### src/rtl/gol_gen_engine.sv
// gol_gen_engine: one Game-of-Life (B3/S23) generation from a source RAM into a destination RAM.
// Define GOL_WRAP_EN for a toroidal grid; otherwise out-of-grid neighbours count as dead.
module gol_gen_engine #(
  parameter int XW = 8,
  parameter int YW = 8
) (
  input  logic               clk,
  input  logic               rst_n,
  input  logic               start_i,
  output logic               busy_o,
  output logic               done_o,
  output logic [15:0]        gen_count_o,
  output logic [XW+YW-1:0]   src_addr_o,
  input  logic [3:0]         src_dout_i,
  output logic [XW+YW-1:0]   dst_addr_o,
  output logic               dst_we_o,
  output logic [3:0]         dst_din_o
);
  typedef enum logic [1:0] {IDLE, RD, WR, DONE} state_e;
  state_e            state_q;
  logic [XW-1:0]     x_q, nx;
  logic [YW-1:0]     y_q, ny;
  logic [3:0]        k_q, cnt_q, self_q, n;
  logic [XW+YW-1:0]  src_addr_q;
  logic [15:0]       gen_q;
  logic [2:0]        age1;
  logic              edge_ok, live_in;

  // {left, right, up, down} for read k in the fixed neighbour order
  function automatic logic [3:0] dirs(input logic [3:0] k);
    return {k == 4'd1 || k == 4'd4 || k == 4'd6, k == 4'd3 || k == 4'd5 || k == 4'd8,
            k >= 4'd1 && k <= 4'd3, k >= 4'd6 && k <= 4'd8};
  endfunction

  function automatic logic [XW+YW-1:0] naddr(input logic [3:0] k, input logic [XW-1:0] x,
                                             input logic [YW-1:0] y);
    logic [3:0] d;
    d = dirs(k);
    return {d[1] ? y - 1'b1 : d[0] ? y + 1'b1 : y, d[3] ? x - 1'b1 : d[2] ? x + 1'b1 : x};
  endfunction

`ifdef GOL_WRAP_EN
  assign edge_ok = 1'b1;
`else
  logic [3:0] dj;
  // src_dout carries read k-1 during RD k, and read 8 during WR
  assign dj = dirs(state_q == WR ? 4'd8 : k_q - 4'd1);
  assign edge_ok = !(dj[3] && x_q == '0) && !(dj[2] && &x_q) &&
                   !(dj[1] && y_q == '0) && !(dj[0] && &y_q);
`endif

  always_comb begin
    live_in   = src_dout_i[0] & edge_ok;
    n         = cnt_q + {3'b0, live_in};
    age1      = self_q[3:1] == 3'd7 ? 3'd7 : self_q[3:1] + 3'd1;
    nx        = x_q + 1'b1;
    ny        = &x_q ? y_q + 1'b1 : y_q;
    dst_din_o = state_q != WR ? 4'h0 :
                self_q[0] && (n == 4'd2 || n == 4'd3) ? {age1, 1'b1} :
                !self_q[0] && n == 4'd3 ? 4'h1 : 4'h0;
  end

  assign busy_o      = state_q == RD || state_q == WR;
  assign done_o      = state_q == DONE;
  assign dst_we_o    = state_q == WR;
  assign dst_addr_o  = {y_q, x_q};
  assign src_addr_o  = src_addr_q;
  assign gen_count_o = gen_q;

  always_ff @(posedge clk or negedge rst_n) begin
    if (!rst_n) begin
      state_q    <= IDLE;
      x_q        <= '0;
      y_q        <= '0;
      k_q        <= '0;
      cnt_q      <= '0;
      self_q     <= '0;
      src_addr_q <= '0;
      gen_q      <= '0;
    end else begin
      case (state_q)
        IDLE: if (start_i) begin
          state_q    <= RD;
          x_q        <= '0;
          y_q        <= '0;
          k_q        <= '0;
          cnt_q      <= '0;
          src_addr_q <= '0;
        end
        RD: begin
          if (k_q == 4'd1) self_q <= src_dout_i;
          else if (k_q != 4'd0) cnt_q <= n;
          if (k_q == 4'd8) state_q <= WR;
          else begin
            k_q        <= k_q + 4'd1;
            src_addr_q <= naddr(k_q + 4'd1, x_q, y_q);
          end
        end
        WR: if (&x_q && &y_q) begin
          state_q <= DONE;
          gen_q   <= gen_q + 16'd1;
        end else begin
          state_q    <= RD;
          k_q        <= '0;
          cnt_q      <= '0;
          x_q        <= nx;
          y_q        <= ny;
          src_addr_q <= {ny, nx};
        end
        default: state_q <= IDLE;
      endcase
    end
  end
endmodule

### config.mk
export PLATFORM = ihp-sg13g2
export DESIGN_NAME = gol_gen_engine
export DESIGN_NICKNAME = d
export VERILOG_FILES = /design/src/rtl/gol_gen_engine.sv
export SDC_FILE = /design/constraint.sdc
export NUM_CORES = 1
export LEC_CHECK = 0
export BUFFER_PORTS_ARGS = -buffer_cell sg13g2_buf_2
export CAP_MARGIN = 20
export CORE_AREA = 20 20 151 154
export CTS_BUF_LIST = sg13g2_buf_2 sg13g2_buf_4 sg13g2_buf_8
export DETAILED_ROUTE_END_ITERATION = 12
export DIE_AREA = 0 0 171 174
export GPL_ROUTABILITY_DRIVEN = 0
export PLACE_DENSITY = 0.66
export SYNTH_ARGS = -nofsm -noshare
export SYNTH_HDL_FRONTEND = slang
export SYNTH_SLANG_ARGS = --single-unit
### constraint.sdc
create_clock -name clk -period 1.6 [get_ports clk]
set_input_delay 0.32 -clock clk [delete_from_list [all_inputs] [get_ports clk]]
set_output_delay 0.32 -clock clk [all_outputs]
set_load 0.01 [all_outputs]
# Word-level counts from Yosys, hierarchy flattened
# Index checks and enable logic that the tools add are counted.
[totals]
reg_bits = 62
in_bits = 7
output_inout_bits = 55
wordCells = 126
[classes]
n_addsub = 9
n_lt_le_gt_ge = 8
n_eq_ne = 27
muxes = 30
n_bitwise = 1
n_reduce_logical = 43
[op_table]
columns = ["cell", "count"]
rows = [
  ["2-to-1 mux 8 bit", 8],
  ["2-to-1 mux 16 bit", 3],
  ["one-hot mux 16 bit (3 select lines)", 1],
  ["2-to-1 mux 4 bit", 8],
  ["one-hot mux 8 bit (2 select lines)", 2],
  ["== test 4 x 3 -> 1 bit, second input constant", 6],
  ["one-hot mux 4 bit (3 select lines)", 2],
  ["adder 16 x 1 -> 16 bit, second input constant", 1],
  ["adder 8 x 1 -> 8 bit, second input constant", 2],
  ["== test 4 x 2 -> 1 bit, second input constant", 4],
  ["zero test 8 bit", 2],
  ["AND reduction 8 bit", 2],
  ["subtractor 8 x 1 -> 8 bit, second input constant", 2],
  ["logical AND 1 bit", 14],
  ["== test 4 x 1 -> 1 bit, second input constant", 3],
  ["== test 4 bit, second input constant", 3],
  ["logical OR 1 bit", 10],
  ["inequality test 2 bit, second input constant", 5],
  [">= comparator 4 x 1 -> 1 bit, second input constant", 2],
  [">= comparator 4 x 3 -> 1 bit, second input constant", 2],
  ["less-or-equal comparator 4 x 2 -> 1 bit, second input constant", 2],
  ["less-or-equal comparator 4 bit, second input constant", 2],
  ["2-to-1 mux 2 bit", 3],
  ["one-hot mux 2 bit (3 select lines)", 1],
  ["20 further kinds", 28],
]

# Longest topological paths before layout
# Gate-level depths: netlist (run 1).
[depth]
ltp_word = 17
depth_mapped = 10
ltp_nobuf = 7

# Worst setup path after synthesis (run 1)
# No wires, ideal clock.
[synth_timing]
kind = "reg-to-reg"
startpoint = "reg y_q[3]"
endpoint = "reg gen_q[15], in the netlist gen_count_o[15]"
setup_ps = 123
arrival_time_ps = 1453
required_time_ps = 1477
path_slack_ps = 24
stages_incl_launch_ff = 9
path_buffers = 2
period_less_slack_ps = 1576
cell_sequence = "dfrbpq_1 buf_8 nand4_1 buf_4 nor4_2 nand4_1 nor4_2 nand4_1 xnor2_1"
[synth_via]
elab_chain_cells = 3
[synth_lines]
columns = ["item", "line", "source"]
rows = [
  ["start: declaration", "22", "logic [YW-1:0] y_q, ny;"],
  ["start signal: assignment", "107", "y_q <= ny;"],
  ["AND reduction 8 bit", "99", "WR: if (&x_q && &y_q) begin"],
  ["logical AND 1 bit", "99", ""],
  ["AND reduction 2 bit (no line)", "--", ""],
  ["end signal: assignment", "101", "gen_q <= gen_q + 16'd1;"],
  ["end: declaration", "25", "logic [15:0] gen_q;"],
]
# Every way passes these cells.
# A chain may end at the register's enable or synchronous reset.

# Worst setup path after layout (run 1)
[layout_timing]
startpoint = "reg k_q[2]"
endpoint = "out dst_din_o[1]"
[layout_via]
elab_chain_cells = 17
word_cells_on_any_way = 37
cone_classes = "add/sub: 2; order compare: 4; eq/ne: 8; mux: 3; bitwise: 1; reduce/logical: 19"
[layout_lines]
columns = ["item", "line", "source"]
rows = [
  ["start: declaration", "23", "logic [3:0] k_q, cnt_q, self_q, n;"],
  ["start signal: assignment", "95", "k_q <= k_q + 4'd1;"],
  ["subtractor 4 x 1 -> 4 bit (*)", "47", "assign dj = dirs(state_q == WR ? 4'd8 : k_q - 4'd1);"],
  ["2-to-1 mux 4 bit (*)", "47", ""],
  ["branches (longest 7 deep; another with >= comparator 4 x 1 -> 1 bit)", "--", ""],
  ["logical AND 1 bit (*)", "49", "!(dj[1] && y_q == '0) && !(dj[0] && &y_q);"],
  ["bitwise AND 1 bit (*)", "53", "live_in = src_dout_i[0] & edge_ok;"],
  ["adder 4 x 1 -> 4 bit (*)", "54", "n = cnt_q + {3'b0, live_in};"],
  ["== test 4 x 2 -> 1 bit", "59", "self_q[0] && (n == 4'd2 || n == 4'd3) ? {age1, 1'b1} :"],
  ["logical OR 1 bit (*)", "59", ""],
  ["logical AND 1 bit (*)", "59", ""],
  ["2-to-1 mux 4 bit (*)", "59", ""],
  ["2-to-1 mux 4 bit (*)", "58", "dst_din_o = state_q != WR ? 4'h0 :"],
  ["end: declaration", "17", "output logic [3:0] dst_din_o"],
]
# Every way passes the cells marked *.

==> metrics.yaml, run 1 <==
outcome: "complete, but fails checks"
failed_checks: "fanout limit, setup timing"
setup_violations: 5
irDropWorstVdd_mv: 4.86
synth_cell_types: 31
dr.pass1.iters: 4
tap_cells: 0
cts_tree: "done"
io_buffer_count: 61
wl_per_cell_um: 26.2
die_w_um: 171
ys_warn_count: 1
insertion_delay_ps: 340
hold_violations: 0
wl_metal4_um: 977
synth_fp_nets: 502
start_kind: "flip-flop"
setup_slack_ps: -338
vias_per_cell: 6.29
layout.cells.non_filler: 649
wl_metal3_mm: 7.19
chipHeight_um: 174
maxCapViolCount: 0
finalCritPeriodShare_pct: 121
drv_fanout: 1
die_area_mm2: 0.0298
tightestPinTransition_ps: 348
clk_pin_slew_ps: 30
critPathMaxFanout: 5
fin_worst_skew_ps: 11.2
gr-total-overflow: 0
seq_area_frac_synth_pct: 41.1
synth_seq_cells: 62
rows: 34
placedCellCount: 596
wl_metal2_mm: 8.82
powerDensity_mw_per_mm2: 367
initial_utilization_pct: 44.0
drt-total-wl_mm: 17.0
holdWs_ps: 173
fin_nets: 656
worstPathArrival_ps: 1620
core-area_mm2: 0.0168
ant_nets: 0
syn_avg_cell_area_um2: 14.9
cts-root-buf: "buf_4"
crit_path_end_kind: "output port"
num_antenna_cells: 0
criticalPathCategory: "reg2out"
drive_gt1_share_pct: 19.9
hold_buffers: 0
cp.required_ps: 1280
rsz0062_at_grt: "true"
synth_flop_cell: "dfrbpq_1"
grt_pass1_vias: 4023
grt_pass1_wl_mm: 26.0
cts_buffers: 17
drtIter0Drc: 222
hpwl_mm: 12.8
clock_path_buffers: 2
area_growth_pct: 21.2
vias: 4080
post-place-ws_ps: 47.7
slew_violations: 0
fmaxAchievable_ghz: 0.516
p_leak_nw: 538
slew_headroom_pct: 86.1
hp-class: "in2reg"
fillers: 973
track_usage_pct: 7.65
grt_max_degree: 17
io_pins: 62
antenna_found_initial: 0
syn_area_mm2: 0.00738
finalCriticalPeriod_ps: 1940
numClockSinks: 62
htree_levels: 4
drc: 0
synth_cells: 495
state kept, by name (all words and copies together) (netlist names):
signal / count
self_q: 4
src_addr_o: 16
y_q: 8
state_q: 2
cnt_q: 4
x_q: 8
k_q: 4
gen_count_o: 16
worst max-delay path, cell delays in order (launching register included):
cell and delay [ps]:
dfrbpq_2 220, buf_8 90, nand2b_2 90, nor4_2 40, a22oi_1 100, buf_1 110
and4_1 190, nand3_1 120, a221oi_1 180, buf_2 130
routing by layer:
layer   up-vias  track usage [%]  part of all wire (%)
Metal1     2087                -                     -
Metal2     1841             19.3                    52
Metal3      152             11.6                    42
Metal4        0            0.540                   5.7
Metal5        -                0                     0
power breakdown:
part / total (mW) / internal (mW) / switching [mW]
combinational: 0.0506 / 0.0181 / 0.0324
sequential: 2.03 / 2.03 / 0.00328
clock: 1.20 / 0.756 / 0.444
total: 3.28 / 2.80 / 0.479
cell usage after synthesis, types with 12 or more instances:
cell type   n  area share (%)
xnor2_1    22             4.3
o21ai_1    39             4.8
a22oi_1    20             2.9
nand2b_1   12             1.5
nor4_1     16             2.4
nor2_1     29             2.9
a21oi_1    27             3.3
inv_1      20             1.5
nand2_1    51             5.0
xor2_1     15             2.9
buf_1      31             3.0
dfrbpq_1   62              41
nor3_1     26             3.2
nand3_1    16             2.0
cells in the final DEF (no fill, tap or decap), drive strengths merged, types with 10 or more instances in the layout:
master,count
buf,199
a22oi,20
nor3,28
and2,10
inv,23
nor2,29
a21oi,27
nand3,16
nand2b,12
nor4,18
or3,11
xor2,15
nand2,51
nand4,10
xnor2,22
dfrbpq,62
o21ai,39
cells by family (layout without fill, tap and decap cells):
logic type,after synthesis,after routing,share of synthesized area (%)
flops,62,62,41.1
simple gates,216,216,27.2
compound gates,103,103,14.2
xor+xnor,37,37,7.27
mux,9,9,2.21
buf+inv,68,222,7.99
cell type report:
cell class | count | area (µm²) | share of cell area (%)
clock inverter | 2 | 10.9 | 0.122
sequential | 62 | 3060 | 34.2
inverter | 21 | 120 | 1.34
clock buffer | 17 | 392 | 4.38
multi-input combinational | 365 | 3830 | 42.8
timing repair buffer | 182 | 1530 | 17.2
final timing paths:
path                       cells past startpoint               to       startpoint  slack, ps
setup / recovery                               9     dst_din_o[1]           k_q[2]       -340
min in group asynchronous                      1           x_q[2]            rst_n        210
setup reg to reg                              19         cnt_q[3]           x_q[0]       -300
hold / removal                                 2        self_q[1]    src_dout_i[1]        170
max in group asynchronous                      3   src_addr_o[14]            rst_n        910
hold reg to reg                                1  gen_count_o[15]  gen_count_o[15]        280
what timing repair did:
item                       4_1_cts  5_1_grt
pin swaps                       13       17
setup buffers                   25       12
setup endpoints to repair        4       45
gates resized for setup         18       23
stage by stage:
step           power (mW)  cell area, µm²  util (%)  setup TNS [ps]
4_1_cts              3.29            8810      52.5           -1230
5_1_grt              3.37            8950      53.3           -2030
3_5_place_dp         2.09            8130      48.5               0
2_1_floorplan        2.06            7380         -               0
6_report             3.28            8950      53.3           -1510
3_3_place_gp         2.09            8130      48.5               0
Power figures use the tool's default switching activity.
==> inputs of run 2 (changes only) <==
==> config.mk (replaced) <==
export PLATFORM = ihp-sg13g2
export DESIGN_NAME = gol_gen_engine
export DESIGN_NICKNAME = d
export VERILOG_FILES = /design/src/rtl/gol_gen_engine.sv
export SDC_FILE = /design/constraint.sdc
export NUM_CORES = 1
export LEC_CHECK = 0
export ABC_AREA = 1
export BUFFER_PORTS_ARGS = -buffer_cell sg13g2_buf_2
export CAP_MARGIN = 20
export CORE_AREA = 20 20 144 147
export CTS_BUF_LIST = sg13g2_buf_2 sg13g2_buf_4 sg13g2_buf_8
export DETAILED_ROUTE_END_ITERATION = 12
export DIE_AREA = 0 0 164 167
export GPL_ROUTABILITY_DRIVEN = 0
export PLACE_DENSITY = 0.67
export SYNTH_ARGS = -nofsm -noshare
export SYNTH_HDL_FRONTEND = slang
export SYNTH_SLANG_ARGS = --single-unit
==> run 2 against run 1 <==
Against the previous run:
- the run still ends with fanout limit, setup timing unresolved
- non-clock buffer count increased by 9
- maximum frequency decreased by 5.2%
- die area decreased by 8.0%
- final area decreased by 2.8%
- combinational power decreased by 16%
- flip-flop and latch count unchanged
- routed wire length decreased by 14%
- clock skew decreased by 6.0 ps
- synthesized area decreased by 10%
- critical endpoint unchanged
==> metrics.yaml, run 2 <==
post-synth-top-count-cell: "dfrbpq_1"  # unchanged
syn_avg_cell_area_um2: 14.3  # was 14.9 µm²
critPathSlowestCell: "dfrbpq_1"  # was dfrbpq_2
fin_worst_skew_ps: 5.16  # was 11.2 ps
cts_buffers: 17  # unchanged
setup_slack_ps: -446  # was -338 ps
cts_tree: "done"  # unchanged
drv_fanout: 1  # unchanged
maxCapViolCount: 0  # unchanged
drt-total-wl_mm: 14.5  # was 17.0 mm
hpwl_mm: 11.2  # was 12.8 mm
finalCritPeriodShare_pct: 128  # was 121%
ys_warn_count: 1  # unchanged
clk_pin_slew_ps: 30  # about the same
endpoint: "dst_din_o[1]"  # unchanged
htree_levels: 4  # unchanged
rsz0062_at_grt: "true"  # unchanged
crit_buf_inv: 3  # unchanged
antenna_found_initial: 0  # unchanged
insertion_delay_ps: 330  # was 340 ps
criticalPathCategory: "reg2out"  # unchanged
area.sequential_mm2: 0.00305  # was 0.00306 mm²
initial_utilization_pct: 44.2  # was 44.0%
synth_seq_cells: 62  # unchanged
clock_path_buffers: 2  # unchanged
p_leak_nw: 444  # was 538 nW
cp.required_ps: 1280  # about the same
vias: 3888  # was 4,080
fmaxAchievable_ghz: 0.489  # was 0.516 GHz
synth_fp_nets: 471  # was 502
setup_violations: 6  # was 5
fin_nets: 664  # was 656
crit_path_end_kind: "output port"  # unchanged
finalCriticalPeriod_ps: 2050  # was 1940 ps
ys_top_cells_by_area: "dfrbpq_1 46%, a21oi_1 8.4%, o21ai_1 7.8%"  # was dfrbpq_1 41%, nand2_1 5.0%, o21ai_1 4.8%
worstPathCellList: "buf_1 > nand3_1 > nand2_1 > nand3_1 > nand2_2 > nand2_1 > nand3_1 > nor3_2 > inv_2 > nand2_2 > nand2_2 > nor2_2 > nand2_2 > nor2_2 > buf_2"  # was buf_8 > nand2b_2 > nor4_2 > a22oi_1 > buf_1 > and4_1 > nand3_1 > a221oi_1 > buf_2
design_area_mm2: 0.00870  # was 0.00895 mm²
dr.pass1.iters: 4  # unchanged
io_pins: 62  # unchanged
syn_area_mm2: 0.00662  # was 0.00738 mm²
chipHeight_um: 167  # was 174 µm
grt_max_degree: 17  # unchanged
drive_gt1_share_pct: 25.6  # was 19.9%
synth_flop_cell: "dfrbpq_1"  # unchanged
synth_common_cells: "62 x dfrbpq_1, 61 x a21oi_1, 57 x o21ai_1, 56 x inv_1, 51 x nand2_1"  # was 62 x dfrbpq_1, 51 x nand2_1, 39 x o21ai_1, 31 x buf_1, 29 x nor2_1
slowest_delay_ps: 200  # was 220 ps
vias_per_cell: 5.81  # was 6.29
final_cell_mix: "106 x buf_1, 90 x buf_2, 58 x a21oi_1, 57 x o21ai_1, 53 x dfrbpq_1"  # was 100 x buf_1, 75 x buf_2, 50 x dfrbpq_1, 49 x nand2_1, 39 x o21ai_1
area_growth_pct: 31.5  # was 21.2%
track_usage_pct: 7.25  # was 7.65%
worstReg2RegStart: "y_q[1]"  # was x_q[0]
outcome: "complete, but fails checks"  # unchanged
synth_cell_types: 30  # was 31
wl_per_cell_um: 21.7  # was 26.2 µm
r2r_setup_slack_ps: -10  # was -300 ps
fin_setup_tns_ps: -1790  # was -1510 ps
die_area_mm2: 0.0274  # was 0.0298 mm²
yosysTopAreaCell: "dfrbpq_1"  # unchanged
hp-class: "in2reg"  # unchanged
tap_cells: 0  # unchanged
drtIter0Drc: 208  # was 222
worst-path-stages: 15  # was 9
slew_violations: 0  # unchanged
hold_violations: 0  # unchanged
post-place-ws_ps: -113  # was 47.7 ps
drc: 0  # unchanged
multiInputGateArea_mm2: 0.00321  # was 0.00383 mm²
rows: 32  # was 34
cpMostUsedCell: "nand2_2"
slew_headroom_pct: 86.2  # was 86.1%
numClockSinks: 62  # unchanged
worst_r2r_path_depth: 13  # was 19
grt_pass1_wl_mm: 22.9  # was 26.0 mm
powerDensity_mw_per_mm2: 396  # was 367 mW/mm²
gr-total-overflow: 0  # unchanged
irDropWorstVdd_mv: 4.98  # was 4.86 mV
synth_cells: 464  # was 495
io_buffer_count: 61  # unchanged
cp_top_family: "simple AND/OR/NAND/NOR gates"  # unchanged
core-area_mm2: 0.0150  # was 0.0168 mm²
die_w_um: 164  # was 171 µm
startpoint: "k_q[2]"  # unchanged
fillers: 827  # was 973
grt_pass1_vias: 3735  # was 4,023
hold_buffers: 0  # unchanged
critPathMaxFanout: 4  # was 5
failed_checks: "fanout limit, setup timing"  # unchanged
layout_commonest_cell: "buf_1"  # unchanged
cts-root-buf: "buf_4"  # unchanged
worstPathArrival_ps: 1730  # was 1620 ps
tightestPinTransition_ps: 347  # was 348 ps
seq_area_frac_synth_pct: 45.9  # was 41.1%
num_antenna_cells: 0  # unchanged
r2r-end: "gen_count_o[13]"  # was cnt_q[3]
start_kind: "flip-flop"  # unchanged
netlist.area_leader.share_pct: 45.9  # was 41.1%
ant_nets: 0  # unchanged
post_dp_cell_area_mm2: 0.00799  # was 0.00813 mm²
## run 2: repair_timing
action,4_1_cts,5_1_grt
setup buffers,4,7
pin swaps,9,14
gates resized for setup,8,23
setup endpoints to repair,10,48
## run 2: where the power goes
part	switching [mW]	internal [mW]	total, mW
Combinational	0.0278	0.0144	0.0423
Clock	0.483	0.899	1.38
Sequential	0.00231	2.02	2.03
## run 2: logic make-up after synthesis
group,count (synthesis),share of synthesized area [%]
multiplexers,4,1.10
buffers and inverters,75,7.40
AO/OA/AOI/OAI,136,19.5
XOR/XNOR,26,5.70
flip-flops,62,45.9
AND/OR/NAND/NOR,161,20.5
## run 2: worst min-delay path by stage
stage,slack [ps],startpoint,cells past startpoint,endpoint
final,170,src_dout_i[2],3,self_q[2]
after floorplan,290,gen_count_o[15],1,gen_count_o[15]
after CTS,160,src_dout_i[2],3,self_q[2]
after detailed placement,270,gen_count_o[15],1,gen_count_o[15]
after global routing,140,src_dout_i[2],3,self_q[2]
after global placement,280,gen_count_o[15],1,gen_count_o[15]
## run 2: per-stage QoR
step                      std cells  util, %  hold WS, ps  total power, mW
after floorplan                 464        -          285             2.05
after global placement          627     53.4          275             2.09
after detailed placement        627     53.4          275             2.09
after CTS                       662     57.1          158             3.48
after global routing            669     58.1          143             3.55
final                           669     58.1          169             3.45
## run 2: per-layer routing
metal / GRT usage (%) / wire length (µm) / part of all wire [%] / up-vias
Metal4: 0.0649 / 615 / 4.2 / 2
Metal3: 11.3 / 6070 / 42 / 137
Metal5: 0 / 4 / 0.028 / -
Metal2: 18.3 / 7850 / 54 / 1744
Metal1: - / - / - / 2005
## run 2: area by class of cell
type / instances / share of cell area [%]
sequential: 62 / 35.1
timing repair buffer: 191 / 18.3
multi-input combinational: 327 / 36.8
clock buffer: 29 / 5.75
clock inverter: 2 / 0.125
inverter: 58 / 3.84
## run 2: tightest hold or removal path: stages
cell and delay, ps:
buf_2 60, nor2_1 60, a21oi_1 30
==> inputs of run 3 (changes only) <==
--- a/config.mk
+++ b/config.mk
@@ -8,10 +8,10 @@
 export ABC_AREA = 1
 export BUFFER_PORTS_ARGS = -buffer_cell sg13g2_buf_2
 export CAP_MARGIN = 20
-export CORE_AREA = 20 20 144 147
+export CORE_AREA = 20 20 114 187
 export CTS_BUF_LIST = sg13g2_buf_2 sg13g2_buf_4 sg13g2_buf_8
 export DETAILED_ROUTE_END_ITERATION = 12
-export DIE_AREA = 0 0 164 167
+export DIE_AREA = 0 0 134 207
 export GPL_ROUTABILITY_DRIVEN = 0
 export PLACE_DENSITY = 0.67
 export SYNTH_ARGS = -nofsm -noshare
==> run 3 against run 2 <==
Against the previous run:
- maximum frequency up 7.8%
- critical endpoint is now dst_din_o[2]
- the flow still finishes with violations (fanout limit, setup timing)
- via count up 1.8%
- routed wire length up 8.3%
- critical path type unchanged
- critical path depth unchanged
- largest power group unchanged
==> metrics.yaml, run 3 (synthesis gave the netlist of run 2 again) <==
vias: 3957  # was 3,888
critPathMaxFanout: 4  # unchanged
htree_levels: 4  # unchanged
wl_per_cell_um: 23.3  # was 21.7 µm
multiInputGateArea_mm2: 0.00326  # was 0.00321 mm²
power_mw: 3.47  # was 3.45 mW
tightestPinTransition_ps: 325  # was 347 ps
fillers: 843  # was 827
setup_slack_ps: -298  # was -446 ps
antenna_found_initial: 0  # unchanged
drv_fanout: 1  # unchanged
drive_gt1_share_pct: 29.2  # was 25.6%
sequentialPowerShare_pct: 58.4  # was 58.7%
grt_pass1_wl_mm: 23.9  # was 22.9 mm
cts-root-buf: "buf_8"  # was buf_4
num_antenna_cells: 0  # unchanged
clk_pin_slew_ps: 30  # about the same
outcome: "complete, but fails checks"  # unchanged
start_kind: "flip-flop"  # unchanged
dr.pass1.iters: 4  # unchanged
tap_cells: 0  # unchanged
drtIter0Drc: 314  # was 208
setup_violations: 18  # was 6
worstPathArrival_ps: 1580  # was 1730 ps
slew_violations: 0  # unchanged
powerDensity_mw_per_mm2: 383  # was 396 mW/mm²
drt-total-wl_mm: 15.8  # was 14.5 mm
io_pins: 62  # unchanged
wl_metal2_mm: 8.79  # was 7.85 mm
p_leak_nw: 445  # was 444 nW
p_clk_share_pct: 40.4  # was 40.1%
power.net_switching_mw: 0.505  # was 0.513 mW
gr-total-overflow: 0  # unchanged
drc: 0  # unchanged
wl_metal4_mm: 1.09  # was 615 µm
vias_per_cell: 5.84  # was 5.81
hpwl_mm: 12.1  # was 11.2 mm
finalCritPeriodShare_pct: 119  # was 128%
core-area_mm2: 0.0152  # was 0.0150 mm²
grt_pass1_vias: 3769  # was 3,735
layout_commonest_cell: "buf_1"  # unchanged
hold_buffers: 0  # unchanged
post_dp_cell_area_mm2: 0.00799  # about the same
track_usage_pct: 7.86  # was 7.25%
holdWs_ps: 270  # was 169 ps
wl_metal3_mm: 5.87  # was 6.07 mm
final_cell_mix: "102 x buf_1, 93 x buf_2, 57 x o21ai_1, 53 x a21oi_1, 52 x dfrbpq_1"  # was 106 x buf_1, 90 x buf_2, 58 x a21oi_1, 57 x o21ai_1, 53 x dfrbpq_1
rsz0062_at_grt: "true"  # unchanged
die_w_um: 134  # was 164 µm
ant_nets: 0  # unchanged
fin_nets: 671  # was 664
io_buffer_count: 61  # unchanged
hp-class: "in2reg"  # unchanged
clock_path_buffers: 2  # unchanged
hold_violations: 0  # unchanged
grt_max_degree: 17  # unchanged
design_area_mm2: 0.00906  # was 0.00870 mm²
area.sequential_mm2: 0.00306  # was 0.00305 mm²
fin_setup_tns_ps: -1780  # was -1790 ps
maxCapViolCount: 0  # unchanged
fmaxAchievable_ghz: 0.527  # was 0.489 GHz
insertion_delay_ps: 230  # was 330 ps
cp.required_ps: 1280  # about the same
irDropWorstVdd_mv: 7.61  # was 4.98 mV
initial_utilization_pct: 43.5  # was 44.2%
slew_headroom_pct: 87.0  # was 86.2%
cts_tree: "done"  # unchanged
post-place-ws_ps: -114  # was -113 ps
cts_buffers: 17  # unchanged
finalCriticalPeriod_ps: 1900  # was 2050 ps
pwr-share-comb_pct: 1.2  # about the same
criticalPathCategory: "reg2out"  # unchanged
failed_checks: "fanout limit, setup timing"  # unchanged
crit_path_end_kind: "output port"  # unchanged
area_growth_pct: 37.0  # was 31.5%
fin_worst_skew_ps: 6.67  # was 5.16 ps
internal_power_mw: 2.97  # was 2.94 mW
die_area_mm2: 0.0277  # was 0.0274 mm²
numClockSinks: 62  # unchanged
rows: 43  # was 32
switching_share_pct: 14.5  # was 14.9%
chipHeight_um: 207  # was 167 µm
==> run 3: layer usage <==
| metal | share of wire [%] | GRT usage (%) | up-vias |
|---|---|---|---|
| Metal1 | - | - | 2017 |
| Metal2 | 56 | 22.0 | 1768 |
| Metal3 | 37 | 10.5 | 172 |
| Metal4 | 6.9 | 0.481 | 0 |
| Metal5 | 0 | 0 | - |
==> run 3: metrics by stage <==
step	std cells	util, %
final	677	59.6
after global routing	677	59.6
after CTS	662	56.4
after detailed placement	627	52.5
after global placement	627	52.5
after floorplan	464	-
==> run 3: path summary, 6_finish.rpt <==
check | slack [ps] | to | cells after the start | startpoint
setup / recovery | -300 | dst_din_o[2] | 15 | k_q[1]
hold / removal | 270 | self_q[1] | 3 | src_dout_i[1]
setup reg to reg | -140 | gen_count_o[13] | 15 | x_q[1]
hold reg to reg | 290 | gen_count_o[15] | 1 | gen_count_o[15]
max in group asynchronous | 820 | gen_count_o[13] | 3 | rst_n
min in group asynchronous | 280 | y_q[3] | 1 | rst_n
==> run 3: area by class of cell <==
class                           instances  area share (%)
Multi-Input combinational cell        327            36.0
Sequential cell                        62            33.7
Inverter                               58            3.86
Clock buffer                           30            5.72
Timing Repair Buffer                  198            20.6
Clock inverter                          2           0.120
==> run 3: worst max-delay path, stage by stage (launching register included) <==
cell and delay [ps]:
dfrbpq_2 190, buf_2 90, nand2_1 50, inv_1 50, o21ai_1 130, a21oi_2 90
nand2_1 50, nand3_1 100, nor3_2 150, inv_2 60, nand2_2 40, nand2_2 50
nor2_2 60, nand2_2 80, nor2b_2 60, buf_2 90
==> run 3: power by group through the flow <==
| stage | clock network [mW] | registers (mW) | logic, mW |
|---|---|---|---|
| final | 1.40 | 2.03 | 0.0416 |
| after global routing | 1.50 | 2.03 | 0.0466 |
| after CTS | 1.43 | 2.03 | 0.0426 |
| after detailed placement | 0 | 2.04 | 0.0423 |
| after global placement | 0 | 2.04 | 0.0408 |
| after floorplan | 0 | 2.04 | 0.00801 |
==> run 3: repair_timing <==
action                     in CTS  in global routing
gates resized for setup         9                 71
setup buffers                   3                 16
setup endpoints to repair       6                 36
pin swaps                       5                 18
